File: src/rtl/audio_src_arb.sv
// Two-source stereo frame arbiter: one-entry output register, pop-free source switching with a
// zero-filled gap, mute, and an output frame counter. Optional: AUDIO_SRC_ARB_DISCARD_EN.
//
// state | meaning
// ------+------------------------------------------------------------------
// RUN   | forwarding the selected source; a pending switch fires on a non-accept cycle
// GAP   | new source selected; its next gap_cnt accepted frames go out as zeros
module audio_src_arb #(
    parameter int width_p      = 24,
    parameter int gap_frames_p = 4,
    parameter int cnt_width_p  = 16
) (
    input  logic                   clk_i,
    input  logic                   reset_i,
    input  logic                   s0_valid_i,
    output logic                   s0_ready_o,
    input  logic [width_p-1:0]     s0_left_i,
    input  logic [width_p-1:0]     s0_right_i,
    input  logic                   s1_valid_i,
    output logic                   s1_ready_o,
    input  logic [width_p-1:0]     s1_left_i,
    input  logic [width_p-1:0]     s1_right_i,
    output logic                   valid_o,
    input  logic                   ready_i,
    output logic [width_p-1:0]     left_o,
    output logic [width_p-1:0]     right_o,
    input  logic                   sel_req_i,
    input  logic                   mute_req_i,
    output logic                   sel_o,
    output logic                   mute_o,
    output logic                   gap_o,
    output logic [cnt_width_p-1:0] frames_o
);

    localparam int gcw_lp = (gap_frames_p > 0) ? $clog2(gap_frames_p + 1) : 1;

    typedef enum logic {
        st_run = 1'b0,
        st_gap = 1'b1
    } state_e;

    state_e                  state_r, state_n;
    logic                    sel_r, sel_n;
    logic                    pend_r, pend_n;
    logic [gcw_lp-1:0]       gap_cnt_r, gap_cnt_n;
    logic                    mute_r;
    logic                    valid_r;
    logic [width_p-1:0]      left_r, right_r;
    logic [cnt_width_p-1:0]  frames_r;

    logic                    load;
    logic                    sel_valid;
    logic                    acc;
    logic                    zero_fill;
    logic [width_p-1:0]      sel_left, sel_right;

    assign load      = ~valid_r | ready_i;
    assign sel_valid = sel_r ? s1_valid_i : s0_valid_i;
    assign sel_left  = sel_r ? s1_left_i  : s0_left_i;
    assign sel_right = sel_r ? s1_right_i : s0_right_i;
    assign acc       = sel_valid & load;
    assign zero_fill = mute_r | (state_r == st_gap);

`ifdef AUDIO_SRC_ARB_DISCARD_EN
    // Unselected source is drained and dropped so line-in never stalls upstream.
    assign s0_ready_o = sel_r ? 1'b1 : load;
    assign s1_ready_o = sel_r ? load : 1'b1;
`else
    assign s0_ready_o = ~sel_r & load;
    assign s1_ready_o = sel_r & load;
`endif

    always_comb begin
        state_n   = state_r;
        sel_n     = sel_r;
        pend_n    = pend_r;
        gap_cnt_n = gap_cnt_r;
        unique case (state_r)
            st_run: begin
                // Switch only between frames, so an accept always wins over a pending switch.
                if (pend_r && !acc) begin
                    sel_n     = ~sel_r;
                    pend_n    = 1'b0;
                    gap_cnt_n = gcw_lp'(gap_frames_p);
                    if (gap_frames_p != 0) begin
                        state_n = st_gap;
                    end
                end else if (sel_req_i) begin
                    pend_n = 1'b1;
                end
            end
            st_gap: begin
                if (acc) begin
                    gap_cnt_n = gap_cnt_r - gcw_lp'(1);
                    if (gap_cnt_r == gcw_lp'(1)) begin
                        state_n = st_run;
                    end
                end
            end
            default: state_n = st_run;
        endcase
    end

    always_ff @(posedge clk_i) begin
        if (reset_i) begin
            state_r   <= st_run;
            sel_r     <= 1'b0;
            pend_r    <= 1'b0;
            gap_cnt_r <= '0;
            mute_r    <= 1'b0;
            valid_r   <= 1'b0;
            left_r    <= '0;
            right_r   <= '0;
            frames_r  <= '0;
        end else begin
            state_r   <= state_n;
            sel_r     <= sel_n;
            pend_r    <= pend_n;
            gap_cnt_r <= gap_cnt_n;
            if (mute_req_i) begin
                mute_r <= ~mute_r;
            end
            if (acc) begin
                valid_r <= 1'b1;
                left_r  <= zero_fill ? '0 : sel_left;
                right_r <= zero_fill ? '0 : sel_right;
            end else if (ready_i) begin
                valid_r <= 1'b0;
            end
            if (valid_r && ready_i) begin
                frames_r <= frames_r + cnt_width_p'(1);
            end
        end
    end

    assign valid_o  = valid_r;
    assign left_o   = left_r;
    assign right_o  = right_r;
    assign sel_o    = sel_r;
    assign mute_o   = mute_r;
    assign gap_o    = (state_r == st_gap);
    assign frames_o = frames_r;

endmodule

File: config.mk
export PLATFORM = asap7
export DESIGN_NAME = audio_src_arb
export DESIGN_NICKNAME = d
export VERILOG_FILES = /design/src/rtl/audio_src_arb.sv
export SDC_FILE = /design/constraint.sdc
export NUM_CORES = 1
export LEC_CHECK = 0
export ABC_CLOCK_PERIOD_IN_PS = 420
export BUFFER_PORTS_ARGS = -buffer_cell BUFx2_ASAP7_75t_R
export CORE_AREA = 2.5 2.5 15.1 15.3
export CORNER = TC
export CTS_BUF_LIST = BUFx8_ASAP7_75t_R
export DETAILED_ROUTE_END_ITERATION = 8
export DIE_AREA = 0 0 17.6 17.8
export PLACE_DENSITY = 0.68
export REMOVE_ABC_BUFFERS = 1
export SETUP_SLACK_MARGIN = 5.0
export SKIP_LAST_GASP = 1
export SLEW_MARGIN = 30
export SYNTH_ARGS = -nofsm -noshare
export SYNTH_HDL_FRONTEND = slang
export SYNTH_SLANG_ARGS = --single-unit
File: constraint.sdc
# times in ps, capacitances in fF
create_clock -name clk_i -period 420 [get_ports clk_i]
set_input_delay 21 -clock clk_i [delete_from_list [all_inputs] [get_ports clk_i]]
set_output_delay 21 -clock clk_i [all_outputs]
set_load 10 [all_outputs]
File: asap7_excerpts/config.mk
# From asap7/config.mk (excerpt)
# The design's config.mk overrides what is set with ?=.
export DONT_USE_CELLS          = *x1p*_ASAP7* *xp*_ASAP7*
export DONT_USE_CELLS          += SDF* ICG*
export PLACE_DENSITY ?= 0.60
export MIN_ROUTING_LAYER       ?= M2
export MIN_CLK_ROUTING_LAYER   ?= M4
export MAX_ROUTING_LAYER       ?= M7
File: asap7_excerpts/tech.lef
# From asap7/lef/asap7_tech_1x_201209.lef (excerpt)
LAYER M2
  TYPE ROUTING ;
  DIRECTION HORIZONTAL ;
  WIDTH 0.018 ;
  PITCH 0.045 0.036 ;
END M2
LAYER M3
  TYPE ROUTING ;
  DIRECTION VERTICAL ;
  PITCH 0.036 ;
  WIDTH 0.018 ;
END M3
LAYER M4
  TYPE ROUTING ;
  DIRECTION HORIZONTAL ;
  PITCH 0.048 ;
  WIDTH 0.024 ;
END M4
LAYER M5
  TYPE ROUTING ;
  DIRECTION VERTICAL ;
  PITCH 0.048 ;
  WIDTH 0.024 ;
END M5
LAYER M6
  TYPE ROUTING ;
  DIRECTION HORIZONTAL ;
  PITCH 0.064 ;
  WIDTH 0.032 ;
END M6
LAYER M7
  TYPE ROUTING ;
  DIRECTION VERTICAL ;
  PITCH 0.064 ;
  WIDTH 0.032 ;
  TYPE ROUTING ;
  DIRECTION VERTICAL ;
END M7
# From asap7/lef/asap7sc7p5t_28_R_1x_220121a.lef (excerpt)
SITE asap7sc7p5t
  CLASS CORE ;
  SIZE 0.054 BY 0.270 ;
END asap7sc7p5t
File: asap7_excerpts/setRC.tcl
# From asap7/setRC.tcl (excerpt)
# kohm/um and fF/um, for estimates until the routed wires are extracted.
set_layer_rc -layer M2 -resistance 4.62311E-02 -capacitance 1.84542E-01
set_layer_rc -layer M3 -resistance 3.63251E-02 -capacitance 1.53955E-01
set_layer_rc -layer M4 -resistance 2.03083E-02 -capacitance 1.89434E-01
set_layer_rc -layer M5 -resistance 1.93005E-02 -capacitance 1.71593E-01
set_layer_rc -layer M6 -resistance 1.18619E-02 -capacitance 1.76146E-01
set_layer_rc -layer M7 -resistance 1.25311E-02 -capacitance 1.47030E-01
set_wire_rc -signal -resistance 3.23151E-02 -capacitance 1.73323E-01
set_wire_rc -clock -resistance 5.13971E-02 -capacitance 1.44549E-01
File: asap7_excerpts/cells.lib
/* Parts of the Liberty data used for synthesis and timing (excerpt, values as in the source). It
   holds, for a selection of cell families, the type with the most total area after synthesis of the
   first run. It also covers part of the worst setup path after layout of the first run. Delay
   tables are given for some arcs of that path, cut to the rows and columns near its slews and
   loads. Where several tables fit an arc's edges, the slowest sets its delay; tables that set no
   delay on this path are left out. All files have the units and conditions of the first. Other
   cells, attributes and tables are omitted. */
/* asap7/lib/NLDM/asap7sc7p5t_AO_RVT_TT_nldm_211120.lib.gz */
library (asap7sc7p5t_AO_RVT_TT_nldm_211120) {
  delay_model : table_lookup;
  capacitive_load_unit (1,ff);
  leakage_power_unit : "1pW";
  time_unit : "1ps";
  voltage_unit : "1V";
  nom_temperature : 25;
  nom_voltage : 0.7;
  operating_conditions (PVT_0P7V_25C) {
    process : 1;
    temperature : 25;
    voltage : 0.7;
  }
  lu_table_template (delay_template_7x7_x1) {
    variable_1 : input_net_transition;
    variable_2 : total_output_net_capacitance;
  }
  cell (AO21x1_ASAP7_75t_R) {
    area : 0.08748;
    leakage_power () {
      value : 121.333;
    }
    pin (Y) {
      direction : output;
      function : "(A1 * A2) + (B)";
      timing () {
        related_pin : "B";
        timing_sense : positive_unate;
        timing_type : combinational;
        when : "(!A1 * A2)";
        cell_rise (delay_template_7x7_x1) {
          index_1 ("40, 80");
          index_2 ("0.72, 1.44");
          values ( \
            "22.6296, 25.7789", \
            "28.2606, 31.4882" \
          );
        }
      }
    }
    pin (A1) {
      direction : input;
      capacitance : 0.556025;
      rise_capacitance : 0.556025;
      fall_capacitance : 0.547479;
    }
    pin (A2) {
      direction : input;
      capacitance : 0.57002;
      rise_capacitance : 0.57002;
      fall_capacitance : 0.56961;
    }
    pin (B) {
      direction : input;
      capacitance : 0.570737;
      rise_capacitance : 0.56451;
      fall_capacitance : 0.570737;
    }
  }
}
/* asap7/lib/NLDM/asap7sc7p5t_INVBUF_RVT_TT_nldm_220122.lib.gz */
library (asap7sc7p5t_INVBUF_RVT_TT_nldm_211120) {
  cell (INVx1_ASAP7_75t_R) {
    area : 0.04374;
    leakage_power () {
      value : 51.1588;
    }
    pin (Y) {
      direction : output;
      function : "!A";
    }
    pin (A) {
      direction : input;
      capacitance : 0.619928;
      rise_capacitance : 0.619928;
      fall_capacitance : 0.619647;
    }
  }
}
/* asap7/lib/NLDM/asap7sc7p5t_OA_RVT_TT_nldm_211120.lib.gz */
library (asap7sc7p5t_OA_RVT_TT_nldm_211120) {
  lu_table_template (delay_template_7x7_x1) {
    variable_1 : input_net_transition;
    variable_2 : total_output_net_capacitance;
  }
  cell (OA211x2_ASAP7_75t_R) {
    area : 0.11664;
    leakage_power () {
      value : 158.446;
    }
    pin (Y) {
      direction : output;
      function : "(A1 * B * C) + (A2 * B * C)";
      timing () {
        related_pin : "B";
        timing_sense : positive_unate;
        timing_type : combinational;
        when : "(A1 * !A2 * C)";
        cell_rise (delay_template_7x7_x1) {
          index_1 ("10, 20");
          index_2 ("1.44, 2.88, 5.76");
          values ( \
            "28.1596, 32.3016, 39.224", \
            "30.5514, 34.6914, 41.607" \
          );
        }
      }
    }
    pin (A1) {
      direction : input;
      capacitance : 0.488092;
      rise_capacitance : 0.483123;
      fall_capacitance : 0.488092;
    }
    pin (A2) {
      direction : input;
      capacitance : 0.516908;
      rise_capacitance : 0.516651;
      fall_capacitance : 0.516908;
    }
    pin (B) {
      direction : input;
      capacitance : 0.393812;
      rise_capacitance : 0.393812;
      fall_capacitance : 0.387549;
    }
    pin (C) {
      direction : input;
      capacitance : 0.404454;
      rise_capacitance : 0.404454;
      fall_capacitance : 0.395856;
    }
  }
}
/* asap7/lib/NLDM/asap7sc7p5t_SEQ_RVT_TT_nldm_220123.lib */
library (asap7sc7p5t_SEQ_RVT_TT_nldm_220123) {
  cell (DFFHQNx1_ASAP7_75t_R) {
    area : 0.2916;
    leakage_power () {
      value : 229.737;
    }
    pin (QN) {
      direction : output;
      function : "IQN";
    }
    pin (CLK) {
      direction : input;
      capacitance : 0.474736;
      rise_capacitance : 0.474467;
      fall_capacitance : 0.474736;
    }
    pin (D) {
      direction : input;
      capacitance : 0.558822;
      rise_capacitance : 0.558822;
      fall_capacitance : 0.555706;
    }
    ff (IQN,IQNN) {
      clocked_on : "CLK";
      next_state : "!D";
    }
  }
}
/* asap7/lib/NLDM/asap7sc7p5t_SIMPLE_RVT_TT_nldm_211120.lib.gz */
library (asap7sc7p5t_SIMPLE_RVT_TT_nldm_211120) {
  lu_table_template (delay_template_7x7_x1) {
    variable_1 : input_net_transition;
    variable_2 : total_output_net_capacitance;
  }
  cell (AND2x2_ASAP7_75t_R) {
    area : 0.08748;
    leakage_power () {
      value : 149.786;
    }
    pin (Y) {
      direction : output;
      function : "(A * B)";
      timing () {
        related_pin : "A";
        timing_sense : positive_unate;
        timing_type : combinational;
        cell_fall (delay_template_7x7_x1) {
          index_1 ("20, 40, 80, 160");
          index_2 ("1.44, 2.88, 5.76");
          values ( \
            "25.4196, 28.5315, 33.8085", \
            "32.0602, 35.2617, 40.5906", \
            "42.0096, 45.4473, 51.0381", \
            "56.0245, 59.8294, 65.762" \
          );
        }
      }
    }
    pin (A) {
      direction : input;
      capacitance : 0.483326;
      rise_capacitance : 0.483326;
      fall_capacitance : 0.470103;
    }
    pin (B) {
      direction : input;
      capacitance : 0.526322;
      rise_capacitance : 0.526025;
      fall_capacitance : 0.526322;
    }
  }
  cell (OR2x2_ASAP7_75t_R) {
    area : 0.08748;
    pin (Y) {
      direction : output;
      function : "(A) + (B)";
      timing () {
        related_pin : "B";
        timing_sense : positive_unate;
        timing_type : combinational;
        cell_rise (delay_template_7x7_x1) {
          index_1 ("40, 80");
          index_2 ("11.52, 23.04");
          values ( \
            "49.646, 72.5021", \
            "57.5065, 80.3852" \
          );
        }
      }
    }
    pin (A) {
      direction : input;
      capacitance : 0.506717;
      rise_capacitance : 0.495458;
      fall_capacitance : 0.506717;
    }
    pin (B) {
      direction : input;
      capacitance : 0.520764;
      rise_capacitance : 0.520764;
      fall_capacitance : 0.519559;
    }
  }
}
Word-level counts from Yosys, hierarchy flattened
Index checks and enable logic that the tools add are counted.
{"block": "totals", "reg_bits": 72, "out_inout_bits": 70}
{"block": "op_classes", "add_sub_neg": 2, "eq_ne": 3, "mux": 16, "bitwise": 9, "reduce_logical": 8}
{"cell": "two-way mux 24 bit", "n": 4}
{"cell": "adder 16 x 1 -> 16 bit, second input constant", "n": 1}
{"cell": "two-way mux 1 bit", "n": 8}
{"cell": "two-way mux 3 bit", "n": 2}
{"cell": "one-hot mux 3 bit (2 select lines)", "n": 1}
{"cell": "AND reduction 2 bit", "n": 3}
{"cell": "NOT 1 bit", "n": 4}
{"cell": "nonzero test 2 bit", "n": 2}
{"cell": "AND 1 bit", "n": 3}
{"cell": "equality test 3 x 1 -> 1 bit, second input constant", "n": 1}
{"cell": "subtractor 3 x 1 -> 3 bit, second input constant", "n": 1}
{"cell": "logical AND 1 bit", "n": 2}
{"cell": "!= test 2 x 1 -> 1 bit, second input constant", "n": 1}
{"cell": "!= test 2 bit, second input constant", "n": 1}
{"cell": "bitwise OR 1 bit", "n": 2}
{"cell": "one-hot mux 1 bit (2 select lines)", "n": 1}
{"cell": "zero test 1 bit", "n": 1}

Depth between registers and ports, before layout
Gate-level depths: netlist of the first run.
{"block": "depth", "word_depth": 7, "depth_mapped": 7}

Worst setup path after synthesis of the first run
No wires, ideal clock.
{"block": "synth_timing", "path_kind": "reg-to-reg", "startpoint": "register frames_r[4] (netlist: frames_o[4])", "endpoint": "register frames_r[14] (netlist: frames_o[14])", "setup_time_ps": 15.2, "arrival_time_ps": 263.4, "required_ps": 404.8, "setup_slack_ps": 141.4, "path_stages_with_launch": 6, "path_buffers": 0, "cell_sequence": "DFFHQNx1 > OR4x2 > OR4x2 > OR5x1 > XNOR2x1 > AND2x4"}
{"block": "synth_via", "elab_chain_len": 1}
{"item": "start, declared", "line": "49", "rtl": "logic [cnt_width_p-1:0] frames_r;"}
{"item": "start signal, assigned", "line": "131", "rtl": "frames_r <= frames_r + cnt_width_p'(1);"}
{"item": "adder 16 x 1 -> 16 bit", "line": "131"}
No other way between the ends.
A chain may end at the register's enable or synchronous reset.

Worst setup path in the final report of the first run
{"block": "layout_timing", "startpoint": "register sel_r (netlist: sel_o)", "endpoint": "register right_r[4] (netlist: right_o[4])"}
{"block": "layout_via", "elab_chain_len": 2}
{"item": "start, declared", "line": "43", "rtl": "logic sel_r, sel_n;"}
{"item": "start signal, assigned", "line": "117", "rtl": "sel_r <= sel_n;"}
{"item": "two-way mux 24 bit / two-way mux 1 bit (equally long branches)", "line": "60, 58"}
{"item": "two-way mux 24 bit / AND 1 bit (equally long branches)", "line": "126, 61"}
{"item": "end signal, assigned", "line": "126", "rtl": "right_r <= zero_fill ? '0 : sel_right;"}
{"item": "end, declared", "line": "48", "rtl": "logic [width_p-1:0] left_r, right_r;"}
Several ways; a longest one is shown, not always the timed one.

The excerpt's cells in the synthesized netlist of the first run
{"cell_type": "DFFHQNx1", "n": 72, "total_area_um2": 20.995}
{"cell_type": "AO21x1", "n": 99, "total_area_um2": 8.661}
{"cell_type": "OA211x2", "n": 51, "total_area_um2": 5.949}
{"cell_type": "AND2x2", "n": 60, "total_area_um2": 5.249}
{"cell_type": "INVx1", "n": 74, "total_area_um2": 3.237}
{"cell_type": "OR2x2", "n": 4, "total_area_um2": 0.350}
{"cell_type": "other types (17)", "n": 97, "total_area_um2": 9.419}
{"cell_type": "all cells", "n": 457, "total_area_um2": 53.859}

Slew, load and delay along the final worst setup path of the first run
With extracted wires. A load is pins plus wire; the timer also models wire resistance, so a delay can differ from the table's value at that load.
{"block": "layout_launch", "path_kind": "reg-to-reg", "launch_clk_at_ps": 53.1}
{"cell_type": "DFFHQNx1", "arc": "CLK -> QN", "edge_in_out": "rise -> fall", "wire_delay_in_ps": 0.0, "input_transition_ps": 15.6, "fanout": 13, "output_load_fF": 9.00, "cell_delay_ps": 85.9, "t_out_ps": 139.0}
{"cell_type": "AND2x2", "arc": "A -> Y", "edge_in_out": "fall -> fall", "wire_delay_in_ps": 0.2, "input_transition_ps": 77.9, "fanout": 1, "output_load_fF": 1.25, "cell_delay_ps": 41.0, "t_out_ps": 180.2}
{"cell_type": "AOI21x1", "arc": "B -> Y", "edge_in_out": "fall -> rise", "wire_delay_in_ps": 0.1, "input_transition_ps": 11.8, "fanout": 5, "output_load_fF": 4.29, "cell_delay_ps": 26.2, "t_out_ps": 206.6}
{"cell_type": "OR2x2", "arc": "B -> Y", "edge_in_out": "rise -> rise", "wire_delay_in_ps": 0.4, "input_transition_ps": 44.7, "fanout": 22, "output_load_fF": 17.16, "cell_delay_ps": 59.5, "t_out_ps": 266.4}
{"cell_type": "BUFx6f", "arc": "A -> Y", "edge_in_out": "rise -> rise", "wire_delay_in_ps": 1.4, "input_transition_ps": 85.4, "fanout": 31, "output_load_fF": 21.21, "cell_delay_ps": 41.2, "t_out_ps": 309.1}
{"cell_type": "AO21x1", "arc": "B -> Y", "edge_in_out": "rise -> rise", "wire_delay_in_ps": 9.6, "input_transition_ps": 50.2, "fanout": 1, "output_load_fF": 0.65, "cell_delay_ps": 23.8, "t_out_ps": 342.4}
{"cell_type": "OA211x2", "arc": "B -> Y", "edge_in_out": "rise -> rise", "wire_delay_in_ps": 0.0, "input_transition_ps": 13.3, "fanout": 1, "output_load_fF": 0.64, "cell_delay_ps": 26.7, "t_out_ps": 369.1}
{"block": "layout_capture", "arrival_time_ps": 369.2, "required_ps": 461.4, "setup_slack_ps": 92.2}

==> summary.txt, run 1 <==
=================================================================================================
Synth-to-Final Area Change                                                                 29.97%
Sinks on Clock Net                                                                             72
Top Ports                                                                                     173
CP startpoint                                                                               sel_o
Critical Path RT                                                                           461 ps
Total area of multi-input combinational cells                                           26.94 µm²
Maximum vdd drop                                                                          2157 µV
Fin Clk Skew                                                                             2.655 ps
Critical path endpoint category                                                         flip-flop
Setup repair after global routing missed its margin                                         false
Hold slack                                                                               6.977 ps
Least-Margin Pin Slew                                                                    168.8 ps
Number of diodes added for antenna fixing                                                       0
CP peak stage delay                                                                         86 ps
Clock buffer count from CTS                                                                     9
DR DRC count                                                                                    0
Time the worst path needs with I/O delays and setup                                      327.8 ps
Storage element area                                                                    21.00 µm²
Via count                                                                                    4410
Area enclosed by the die boundary                                                       313.3 µm²
Number of instances in the synthesized netlist                                                457
Power per unit of standard cell area                                                  9374 nW/µm²
Hold/Removal Path Class                                                                 in -> reg
Last weighted congestion value of the routability-driven placer                            0.5436
Synthesized area                                                                        53.86 µm²
Worst-case headroom to the max-slew limit                                                  0.4724
Worst setup path class                                                                 reg -> reg
Share of the clock period used by the worst path                                           0.7804
Wirelength per Cell                                                                      2.150 µm
Remaining Overflow, GRT                                                                         0
1st-pass router iterations                                                                      4
Global-route wire length before repair                                                    2288 µm
Pin count of the biggest net entering global routing                                           72
Max-slew violations                                                                             0
Vert. Die Dim                                                                            17.80 µm
Run status                                                                           finished, final reports clean
Commonest cells after routing, fill and taps aside                                   175 x BUFx2_ASAP7_75t_R, 99 x AO21x1_ASAP7_75t_R, 73 x INVx1_ASAP7_75t_R
CTS tree                                                                                     done
Most common cell after layout, fill and taps aside                                   BUFx2_ASAP7_75t_R
Port Buffer Count                                                                             172
Endpoints failing setup                                                                         0
Flops & latches, synth                                                                         72
Fill cells                                                                                    772
Vias in the first global route                                                               4196
Vias per std cell                                                                           6.194
Count of antenna-violating nets left after detailed routing                                     0
Buffers from clock root to sink, at most                                                        2
DR iter-0 viols                                                                               151
Detailed-route wire length                                                                1531 µm
CORE AREA                                                                               155.6 µm²
Global-route usage over all layers                                                        0.05835
Root cell of the clock tree                                                          BUFx8_ASAP7_75t_R
Utilization after layout                                                                   0.4499
Critical Path AT                                                                           369 ps
Worst-path cell chain                                                                AND2x2 > AOI21x1 > OR2x2 > BUFx6f > AO21x1 > OA211x2
Total number of yosys warnings                                                                  1
Die width                                                                                17.60 µm
Worst path setup slack after routing                                                     92.25 ps
Fraction of layout cells with a size suffix above 1                                        0.5339
Final net count                                                                               718
Initial Util                                                                               0.3461
Crit-path slowest cell                                                               DFFHQNx1_ASAP7_75t_R
Placement Setup Slack                                                                    85.53 ps
Number of distinct library cell variants in the gate-level netlist after synthesis             23
Worst skew pair latency                                                                     54 ps
Number of max-cap violations                                                                    0
Number of core rows                                                                            46
Hold Fails Final Rpt                                                                            0
Post-Synthesis Mean Instance Area                                                      0.1179 µm²
Worst-path maximum fanout                                                                      31
Setup crit start kind                                                                   flip-flop
DPL Wire Length                                                                           1206 µm
Total design power                                                                    0.0006562 W
Launch point of the worst hold path                                                     sel_req_i
Worst path top cell family by delay                                                  simple AND/OR/NAND/NOR gates
H-Tree Depth                                                                                    3
Leakage power                                                                            63.05 nW
Quantity of gates resized following cts                                                         0
Buffer and inverter count on the worst path                                                     1
RR Startpoint                                                                               sel_o
Clk slew on worst S/H paths                                                                 16 ps
Peak clock frequency supported by timing                                                 3051 MHz
Sequential share of the synthesized area                                                   0.3898
=================================================================================================
## worst min-delay path, cell delays in order
cell and delay, ps:
BUFx2_ASAP7_75t_R 15, AND3x1_ASAP7_75t_R 15, OA21x2_ASAP7_75t_R 22
## power breakdown
part / total (W) / internal, W / switching [W]
combinational: 0.000243 / 0.0000968 / 0.000146
clock: 0.000170 / 0.0000928 / 0.0000767
sequential: 0.000244 / 0.000235 / 0.00000849
total: 0.000656 / 0.000425 / 0.000231
## final timing paths
kind	depth (start not counted)	to	slack [ps]
worst max-delay path	6	right_o[4]	92
worst min-delay path	3	pend_r	7
worst min register to register	2	frames_o[3]	69
worst max register to register	6	right_o[4]	92
## registers in the layout, indices dropped and copies added (netlist names)
register,flops
gap_o,1
left_o,24
gap_cnt_r,3
frames_o,16
mute_o,1
pend_r,1
valid_o,1
sel_o,1
right_o,24
## synth_stat cells
library cell / n / area, µm²
BUFx2_ASAP7_75t_R: 34 / 2.479
DFFHQNx1_ASAP7_75t_R: 72 / 21.00
OA211x2_ASAP7_75t_R: 51 / 5.949
AND2x2_ASAP7_75t_R: 60 / 5.249
OAI21x1_ASAP7_75t_R: 5 / 0.5832
OA21x2_ASAP7_75t_R: 4 / 0.4082
AND3x1_ASAP7_75t_R: 9 / 0.7873
OR4x1_ASAP7_75t_R: 3 / 0.3062
XNOR2x2_ASAP7_75t_R: 7 / 1.123
AND4x1_ASAP7_75t_R: 2 / 0.2041
OR5x1_ASAP7_75t_R: 4 / 0.4666
NOR2x1_ASAP7_75t_R: 4 / 0.3499
AOI21x1_ASAP7_75t_R: 2 / 0.2333
OR2x2_ASAP7_75t_R: 4 / 0.3499
AO21x1_ASAP7_75t_R: 99 / 8.661
OR4x2_ASAP7_75t_R: 4 / 0.4666
OR3x1_ASAP7_75t_R: 8 / 0.6998
NAND2x1_ASAP7_75t_R: 5 / 0.4374
XNOR2x1_ASAP7_75t_R: 3 / 0.5249
BUFx6f_ASAP7_75t_R: 1 / 0.1458
INVx1_ASAP7_75t_R: 74 / 3.237
INVx2_ASAP7_75t_R: 1 / 0.05832
AND2x4_ASAP7_75t_R: 1 / 0.1458
## final cells by class
class                           count  area share
Inverter                           75     0.04728
Sequential cell                    72      0.2999
Timing Repair Buffer              182      0.1968
Multi-Input combinational cell    275      0.3849
Tap cell                           92     0.03833
Clock inverter                      5    0.005207
Clock buffer                       11     0.02749
## stage by stage
stage	setup TNS [ps]	instances	cell area (µm²)
2_1_floorplan	-6561	422	51.23
4_1_cts	0	710	69.47
5_1_grt	0	712	70.00
3_3_place_gp	0	691	66.97
3_5_place_dp	0	691	66.97
6_report	0	712	70.00
## what timing repair did
action | CTS | global route
hold endpoints to repair | 1 | 0
hold buffers | 3 | 0
setup buffers | 0 | 0
## cells by family after synthesis
kind of cell    Yosys count  synth area share
compound gates          161            0.2940
xor+xnor                 10           0.03059
buf+inv                 110            0.1099
flops                    72            0.3898
simple gates            104            0.1757
## layer usage
metal  up-vias  global-route usage  wire (µm)
M1        1835                   -          -
M4         113             0.05407        278
M3         307             0.09519        595
M5           2             0.03845        149
M2        2153              0.1053        507
M6           0                   0          0
M7           -                   0          0
Power figures use the tool's default switching activity.
==> run 2, diff against run 1 <==
ABC_AREA = 1   (was not set)
ABC_CLOCK_PERIOD_IN_PS = 330   (was 420)
CORE_AREA = 2.5 2.5 15.8 16   (was 2.5 2.5 15.1 15.3)
DIE_AREA = 0 0 18.3 18.5   (was 0 0 17.6 17.8)
PLACE_DENSITY = 0.67   (was 0.68)
clock period = 330 ps   (was 420 ps; I/O delays follow)
==> summary.txt, run 2 <==
=================================================================================================
Last weighted congestion value of the routability-driven placer                            0.5438
Endpoints failing setup                                                                         0
Detailed-route wire length                                                                1691 µm
Setup repair after global routing missed its margin                                         false
Peak clock frequency supported by timing                                                 3316 MHz
Via count                                                                                    4931
Hold Crit Depth                                                                                 4
Top area cells in the synthesized netlist                                            DFFHQNx1_ASAP7_75t_R 35%, OA21x2_ASAP7_75t_R 21%, AOI21x1_ASAP7_75t_R 7.1%
Flops & latches, synth                                                                         72
Count of antenna-violating nets left after detailed routing                                     0
Share of the synthesized area in the top cell type                                         0.3461
DPL Wire Length                                                                           1366 µm
Power per unit of standard cell area                                                 11090 nW/µm²
CTS tree                                                                                     done
Hold Fails Final Rpt                                                                            0
Die width                                                                                18.30 µm
Post-layout instance area                                                               78.54 µm²
Number of placed instances with taps included                                                 749
Worst skew pair latency                                                                     54 ps
RR Startpoint                                                                             valid_o
Leakage power                                                                            68.10 nW
Most common cell after layout, fill and taps aside                                   BUFx2_ASAP7_75t_R
Post-Synthesis Mean Instance Area                                                      0.1209 µm²
Hold Crit Endpoint                                                                    right_o[11]
Hold slack                                                                               3.416 ps
Critical Path AT                                                                           285 ps
Worst-path maximum fanout                                                                      51
Most frequent cell after synthesis                                                   OA21x2_ASAP7_75t_R
Most used DFF post-synth                                                             DFFHQNx1_ASAP7_75t_R
Count of cells along the worst register-to-register path                                        6
Maximum vdd drop                                                                          2619 µV
Ys async rst share                                                                              0
Vert. Die Dim                                                                            18.50 µm
Least-Margin Pin Slew                                                                    108.7 ps
Root cell of the clock tree                                                          BUFx8_ASAP7_75t_R
Number of max-cap violations                                                                    0
Vias in the first global route                                                               4952
Critical Path RT                                                                           314 ps
Utilization after layout                                                                   0.4487
Port Buffer Count                                                                             172
Share of the clock period used by the worst path                                           0.9139
Fin Clk Skew                                                                             3.089 ps
Number of core rows                                                                            49
Global-route usage over all layers                                                        0.06021
DR DRC count                                                                                    0
Commonest cells after routing, fill and taps aside                                   195 x BUFx2_ASAP7_75t_R, 127 x OA21x2_ASAP7_75t_R, 76 x INVx1_ASAP7_75t_R
Global-route wire length before repair                                                    2570 µm
End of the worst register-to-register path                                             left_o[12]
Sequential share of the synthesized area                                                   0.3461
Slack of the worst reg-to-reg path                                                          59 ps
Top cell type by total area after synthesis                                          DFFHQNx1_ASAP7_75t_R
Sinks on Clock Net                                                                             72
Number of instances in the synthesized netlist                                                502
Final sum of negative setup slack                                                            0 ps
Clock buffer count from CTS                                                                     9
Cell repeated most along the worst path                                              BUFx6f_ASAP7_75t_R
Hold/Removal Path Class                                                                 in -> reg
Run status                                                                           finished, final reports clean
Number of cells in the finished layout apart from fillers                                     789
Fraction of layout cells with a size suffix above 1                                        0.5514
1st-pass router iterations                                                                      4
Top Ports                                                                                     173
Wirelength per Cell                                                                      2.143 µm
Number of distinct library cell variants in the gate-level netlist after synthesis             28
Area enclosed by the die boundary                                                       338.6 µm²
Worst-case headroom to the max-slew limit                                                  0.6603
Buffer and inverter count on the worst path                                                     4
Post-CTS repair timing setup buffer count                                                       0
Fill cells                                                                                    884
Initial Util                                                                               0.3466
Vias per std cell                                                                           6.250
Worst-path cell chain                                                                BUFx6f > INVx2 > BUFx6f > BUFx3
Total number of yosys warnings                                                                  1
Number of diodes added for antenna fixing                                                       0
Number of logic stages on the critical path including buffering                                 4
Remaining Overflow, GRT                                                                         0
Crit-path slowest cell                                                               DFFHQNx2_ASAP7_75t_R
List of most frequent post-synthesis cells                                           127 x OA21x2_ASAP7_75t_R, 76 x INVx1_ASAP7_75t_R, 72 x DFFHQNx1_ASAP7_75t_R
Time the worst path needs with I/O delays and setup                                      301.6 ps
Synth-to-Final Area Change                                                                 29.46%
Pin count of the biggest net entering global routing                                           52
Max-slew violations                                                                             0
Cell area after placement                                                               74.27 µm²
CP peak stage delay                                                                         69 ps
Clk slew on worst S/H paths                                                                 18 ps
Final net count                                                                               789
Launch point of the worst hold path                                                  s0_right_i[11]
CORE AREA                                                                               175.0 µm²
H-Tree Depth                                                                                    3
Worst setup path class                                                                 reg -> out
Synthesized area                                                                        60.67 µm²
Setup crit start kind                                                                   flip-flop
Critical path endpoint category                                                      primary output
Buffers from clock root to sink, at most                                                        2
DR iter-0 viols                                                                                56
Worst path top cell family by delay                                                  buffers and inverters
=================================================================================================
run 2: cell count changes in the layout (fill, tap and decap cells not counted), sizes merged, moves of 25 or more:
cell / before / now
AND2: 61 / 4
AO21: 99 / 33
AOI21: 2 / 37
NOR2: 4 / 36
OA21: 4 / 127
OA211: 51 / 2
OAI21: 5 / 30
run 2: cell families (layout without fill, tap and decap cells):
family                 Yosys count  after routing  share of synthesized area
XOR/XNOR                         1              1                   0.002644
AND/OR/NAND/NOR                 82             82                     0.1423
flip-flops                      72             72                     0.3461
buffers and inverters          116            305                     0.1089
AO/OA/AOI/OAI                  231            231                     0.4001
run 2: worst max path at each step:
stage,slack [ps],endpoint,startpoint
after detailed placement,50,right_o[1],sel_o
after global routing,14,s0_ready_o,sel_o
after floorplan,-134,s0_ready_o,sel_o
after global placement,55,right_o[5],sel_o
final,28,sel_o,sel_o
after CTS,8,sel_o,sel_o
run 2: metrics by stage:
stage,worst slack (ps),power (W)
final,28.42,0.0008713
after global routing,14.15,0.0009003
after CTS,7.860,0.0008779
after detailed placement,49.80,0.0006627
after global placement,55.00,0.0006595
after floorplan,-133.9,0.0005817
run 2: where the power goes:
group,internal [W],switching (W),leakage (nW)
clock network,0.000105,0.000110,2.96
registers,0.000298,0.0000147,16.2
logic,0.000136,0.000207,48.9
run 2: metal layers:
layer,vias up,wire length (µm),global-route usage
M3,320,710,0.1087
M4,111,258,0.04742
M5,0,154,0.03515
M6,0,0,0
M7,-,0,0
M2,2493,568,0.1075
M1,2007,-,-
run 2: cell type report:
| cell class | instances | area (µm²) | area share |
|---|---|---|---|
| flip-flops and latches | 72 | 21.01 | 0.2675 |
| inverters | 82 | 3.718 | 0.04734 |
| well taps | 98 | 2.858 | 0.03638 |
| repair buffers | 207 | 15.44 | 0.1966 |
| clock inverters | 7 | 0.8748 | 0.01114 |
| multi-input cells | 314 | 33.07 | 0.4210 |
| clock buffers | 9 | 1.575 | 0.02005 |
run 2: timing repair:
action                                  4_1_cts  5_1_grt
pin swaps                                     0        0
endpoints found under the setup margin        2        2
gates resized for setup                       2        3
hold endpoints to repair                     24        0
hold buffers                                 24        0
run 2: worst reg2reg max path, delay by kind of cell, from the launching register on:
kind	cells	stage delay, ps
and+or+nand+nor	2	84
DFF	1	71
buffers and inverters	2	68
AOI/OAI and AO/OA	2	43
==> run 3, diff against run 2 <==
ABC_AREA = not set   (was 1)
CELL_PAD_IN_SITES_DETAIL_PLACEMENT = 1   (was not set)
CELL_PAD_IN_SITES_GLOBAL_PLACEMENT = 1   (was not set)
CORE_AREA = 2.5 2.5 15.1 15.3   (was 2.5 2.5 15.8 16)
DIE_AREA = 0 0 17.6 17.8   (was 0 0 18.3 18.5)
PLACE_DENSITY = 0.84   (was 0.67)
==> summary.txt, run 3 (synthesized netlist as in run 1, its figures left out) <==
==============================================================================
Total area of multi-input combinational cells                        26.94 µm²
H-Tree Depth                                                                 3
Storage element area                                                 21.00 µm²
Number of max-cap violations                                                 0
Via count                                                                 4532
Detailed-route wire length                                             1667 µm
Hold/Removal Path Class                                              in -> reg
Setup repair after global routing missed its margin                      false
Crit-path slowest cell                                            OR5x1_ASAP7_75t_R
Number of logic stages on the critical path including buffering              6
Initial Util                                                            0.3461
Least-Margin Pin Slew                                                 149.7 ps
Final net count                                                            722
Worst setup path class                                              reg -> reg
Hold Fails Final Rpt                                                         0
Global-route usage over all layers                                     0.06352
Critical path endpoint category                                      flip-flop
Die width                                                             17.60 µm
DR iter-0 viols                                                            109
DR DRC count                                                                 0
M2 layer wirelength in the final routing                                515 µm
Launch point of the worst hold path                                    ready_i
Buffer and inverter count on the worst path                                  1
End of the worst register-to-register path                        frames_o[12]
Number of diodes added for antenna fixing                                    0
Worst-path maximum fanout                                                   13
Global-route wire length before repair                                 2482 µm
CORE AREA                                                            155.6 µm²
Vias per std cell                                                        6.347
Root cell of the clock tree                                       BUFx8_ASAP7_75t_R
Commonest cells after routing, fill and taps aside                175 x BUFx2_ASAP7_75t_R, 99 x AO21x1_ASAP7_75t_R, 76 x INVx1_ASAP7_75t_R
CP peak stage delay                                                      83 ps
Pin count of the biggest net entering global routing                        51
Last weighted congestion value of the routability-driven placer         0.5168
Peak clock frequency supported by timing                              3355 MHz
Fin Clk Skew                                                          3.347 ps
Final sum of negative setup slack                                         0 ps
Fill cells                                                                1096
Vias in the first global route                                            4715
1st-pass router iterations                                                   4
Count of antenna-violating nets left after detailed routing                  0
Count of cells along the worst register-to-register path                     6
Total design power                                                 0.0008168 W
Critical Path AT                                                        347 ps
Max-slew violations                                                          0
Port Buffer Count                                                          172
Share of the clock period used by the worst path                        0.9031
Time the worst path needs with I/O delays and setup                   298.0 ps
CTS tree                                                                  done
Quantity of gates resized following cts                                      0
Number of core rows                                                         46
DPL Wire Length                                                        1353 µm
Hold Crit Depth                                                              3
Routed length on M4                                                     290 µm
Total length of routed M3 wires                                         704 µm
Placement Setup Slack                                                 32.15 ps
Setup crit start kind                                                flip-flop
Critical Path RT                                                        379 ps
Endpoints failing setup                                                      0
Worst path setup slack after routing                                  31.98 ps
Maximum vdd drop                                                       2793 µV
Leakage power                                                         63.15 nW
Worst skew pair latency                                                  54 ps
Worst path top cell family by delay                               simple AND/OR/NAND/NOR gates
RR Startpoint                                                          valid_o
Slack of the worst reg-to-reg path                                       32 ps
Top Ports                                                                  173
Clk slew on worst S/H paths                                              15 ps
Utilization after layout                                                0.4495
Wirelength per Cell                                                   2.335 µm
Hold Crit Endpoint                                                 frames_o[0]
Worst-case headroom to the max-slew limit                               0.5323
Vert. Die Dim                                                         17.80 µm
Run status                                                        finished, final reports clean
Remaining Overflow, GRT                                                      0
Sinks on Clock Net                                                          72
Power per unit of standard cell area                              11680 nW/µm²
Hold slack                                                            2.919 ps
Clock buffer count from CTS                                                  9
Area enclosed by the die boundary                                    313.3 µm²
Buffers from clock root to sink, at most                                     2
Synth-to-Final Area Change                                              29.86%
Worst-path cell chain                                             OR2x2 > OR5x1 > BUFx3 > OR3x1 > XNOR2x1 > AND2x2
Fraction of layout cells with a size suffix above 1                     0.5305
Most common cell after layout, fill and taps aside                BUFx2_ASAP7_75t_R
==============================================================================
-- run 3: through the flow --
step / instance area [µm²] / instances
floorplan: 51.23 / 422
finish: 69.94 / 714
CTS: 69.94 / 714
global placement: 67.78 / 697
detailed placement: 67.78 / 697
global route: 69.94 / 714
-- run 3: worst register-to-register path, stage delays in order, from the launching register on --
cell                  delay, ps
DFFHQNx1_ASAP7_75t_R         59
OR2x2_ASAP7_75t_R            32
OR5x1_ASAP7_75t_R            83
BUFx3_ASAP7_75t_R            39
OR3x1_ASAP7_75t_R            37
XNOR2x1_ASAP7_75t_R          24
AND2x2_ASAP7_75t_R           20
-- run 3: layer usage --
layer,part of all wire,track usage,vias up
M3,0.42,0.1159,261
M1,-,-,1841
M5,0.093,0.03680,0
M7,0,0,-
M6,0,0,0
M2,0.31,0.1004,2324
M4,0.17,0.06342,106
-- run 3: cell type report --
| type | count | area share |
|---|---|---|
| Clock buffer | 10 | 0.02502 |
| Clock inverter | 4 | 0.002710 |
| Timing Repair Buffer | 186 | 0.2012 |
| Sequential cell | 72 | 0.3002 |
| Tap cell | 92 | 0.03836 |
| Inverter | 75 | 0.04732 |
| Multi-Input combinational cell | 275 | 0.3852 |
-- run 3: power breakdown --
group	internal, W	switching [W]
clock network	0.000105	0.0000862
registers	0.000300	0.00000927
logic	0.000126	0.000191
total	0.000531	0.000286
-- run 3: worst max path at each step --
stage	start	end	slack, ps
after floorplan	sel_o	gap_cnt_r[0]	-229
after detailed placement	valid_o	frames_o[12]	32
final	valid_o	frames_o[12]	32
after global placement	valid_o	frames_o[12]	37
after CTS	valid_o	frames_o[12]	32
after global routing	sel_o	sel_o	23
-- run 3: timing repair --
action,4_1_cts,5_1_grt
hold buffers,3,0
setup buffers,0,0
hold endpoints to repair,1,0
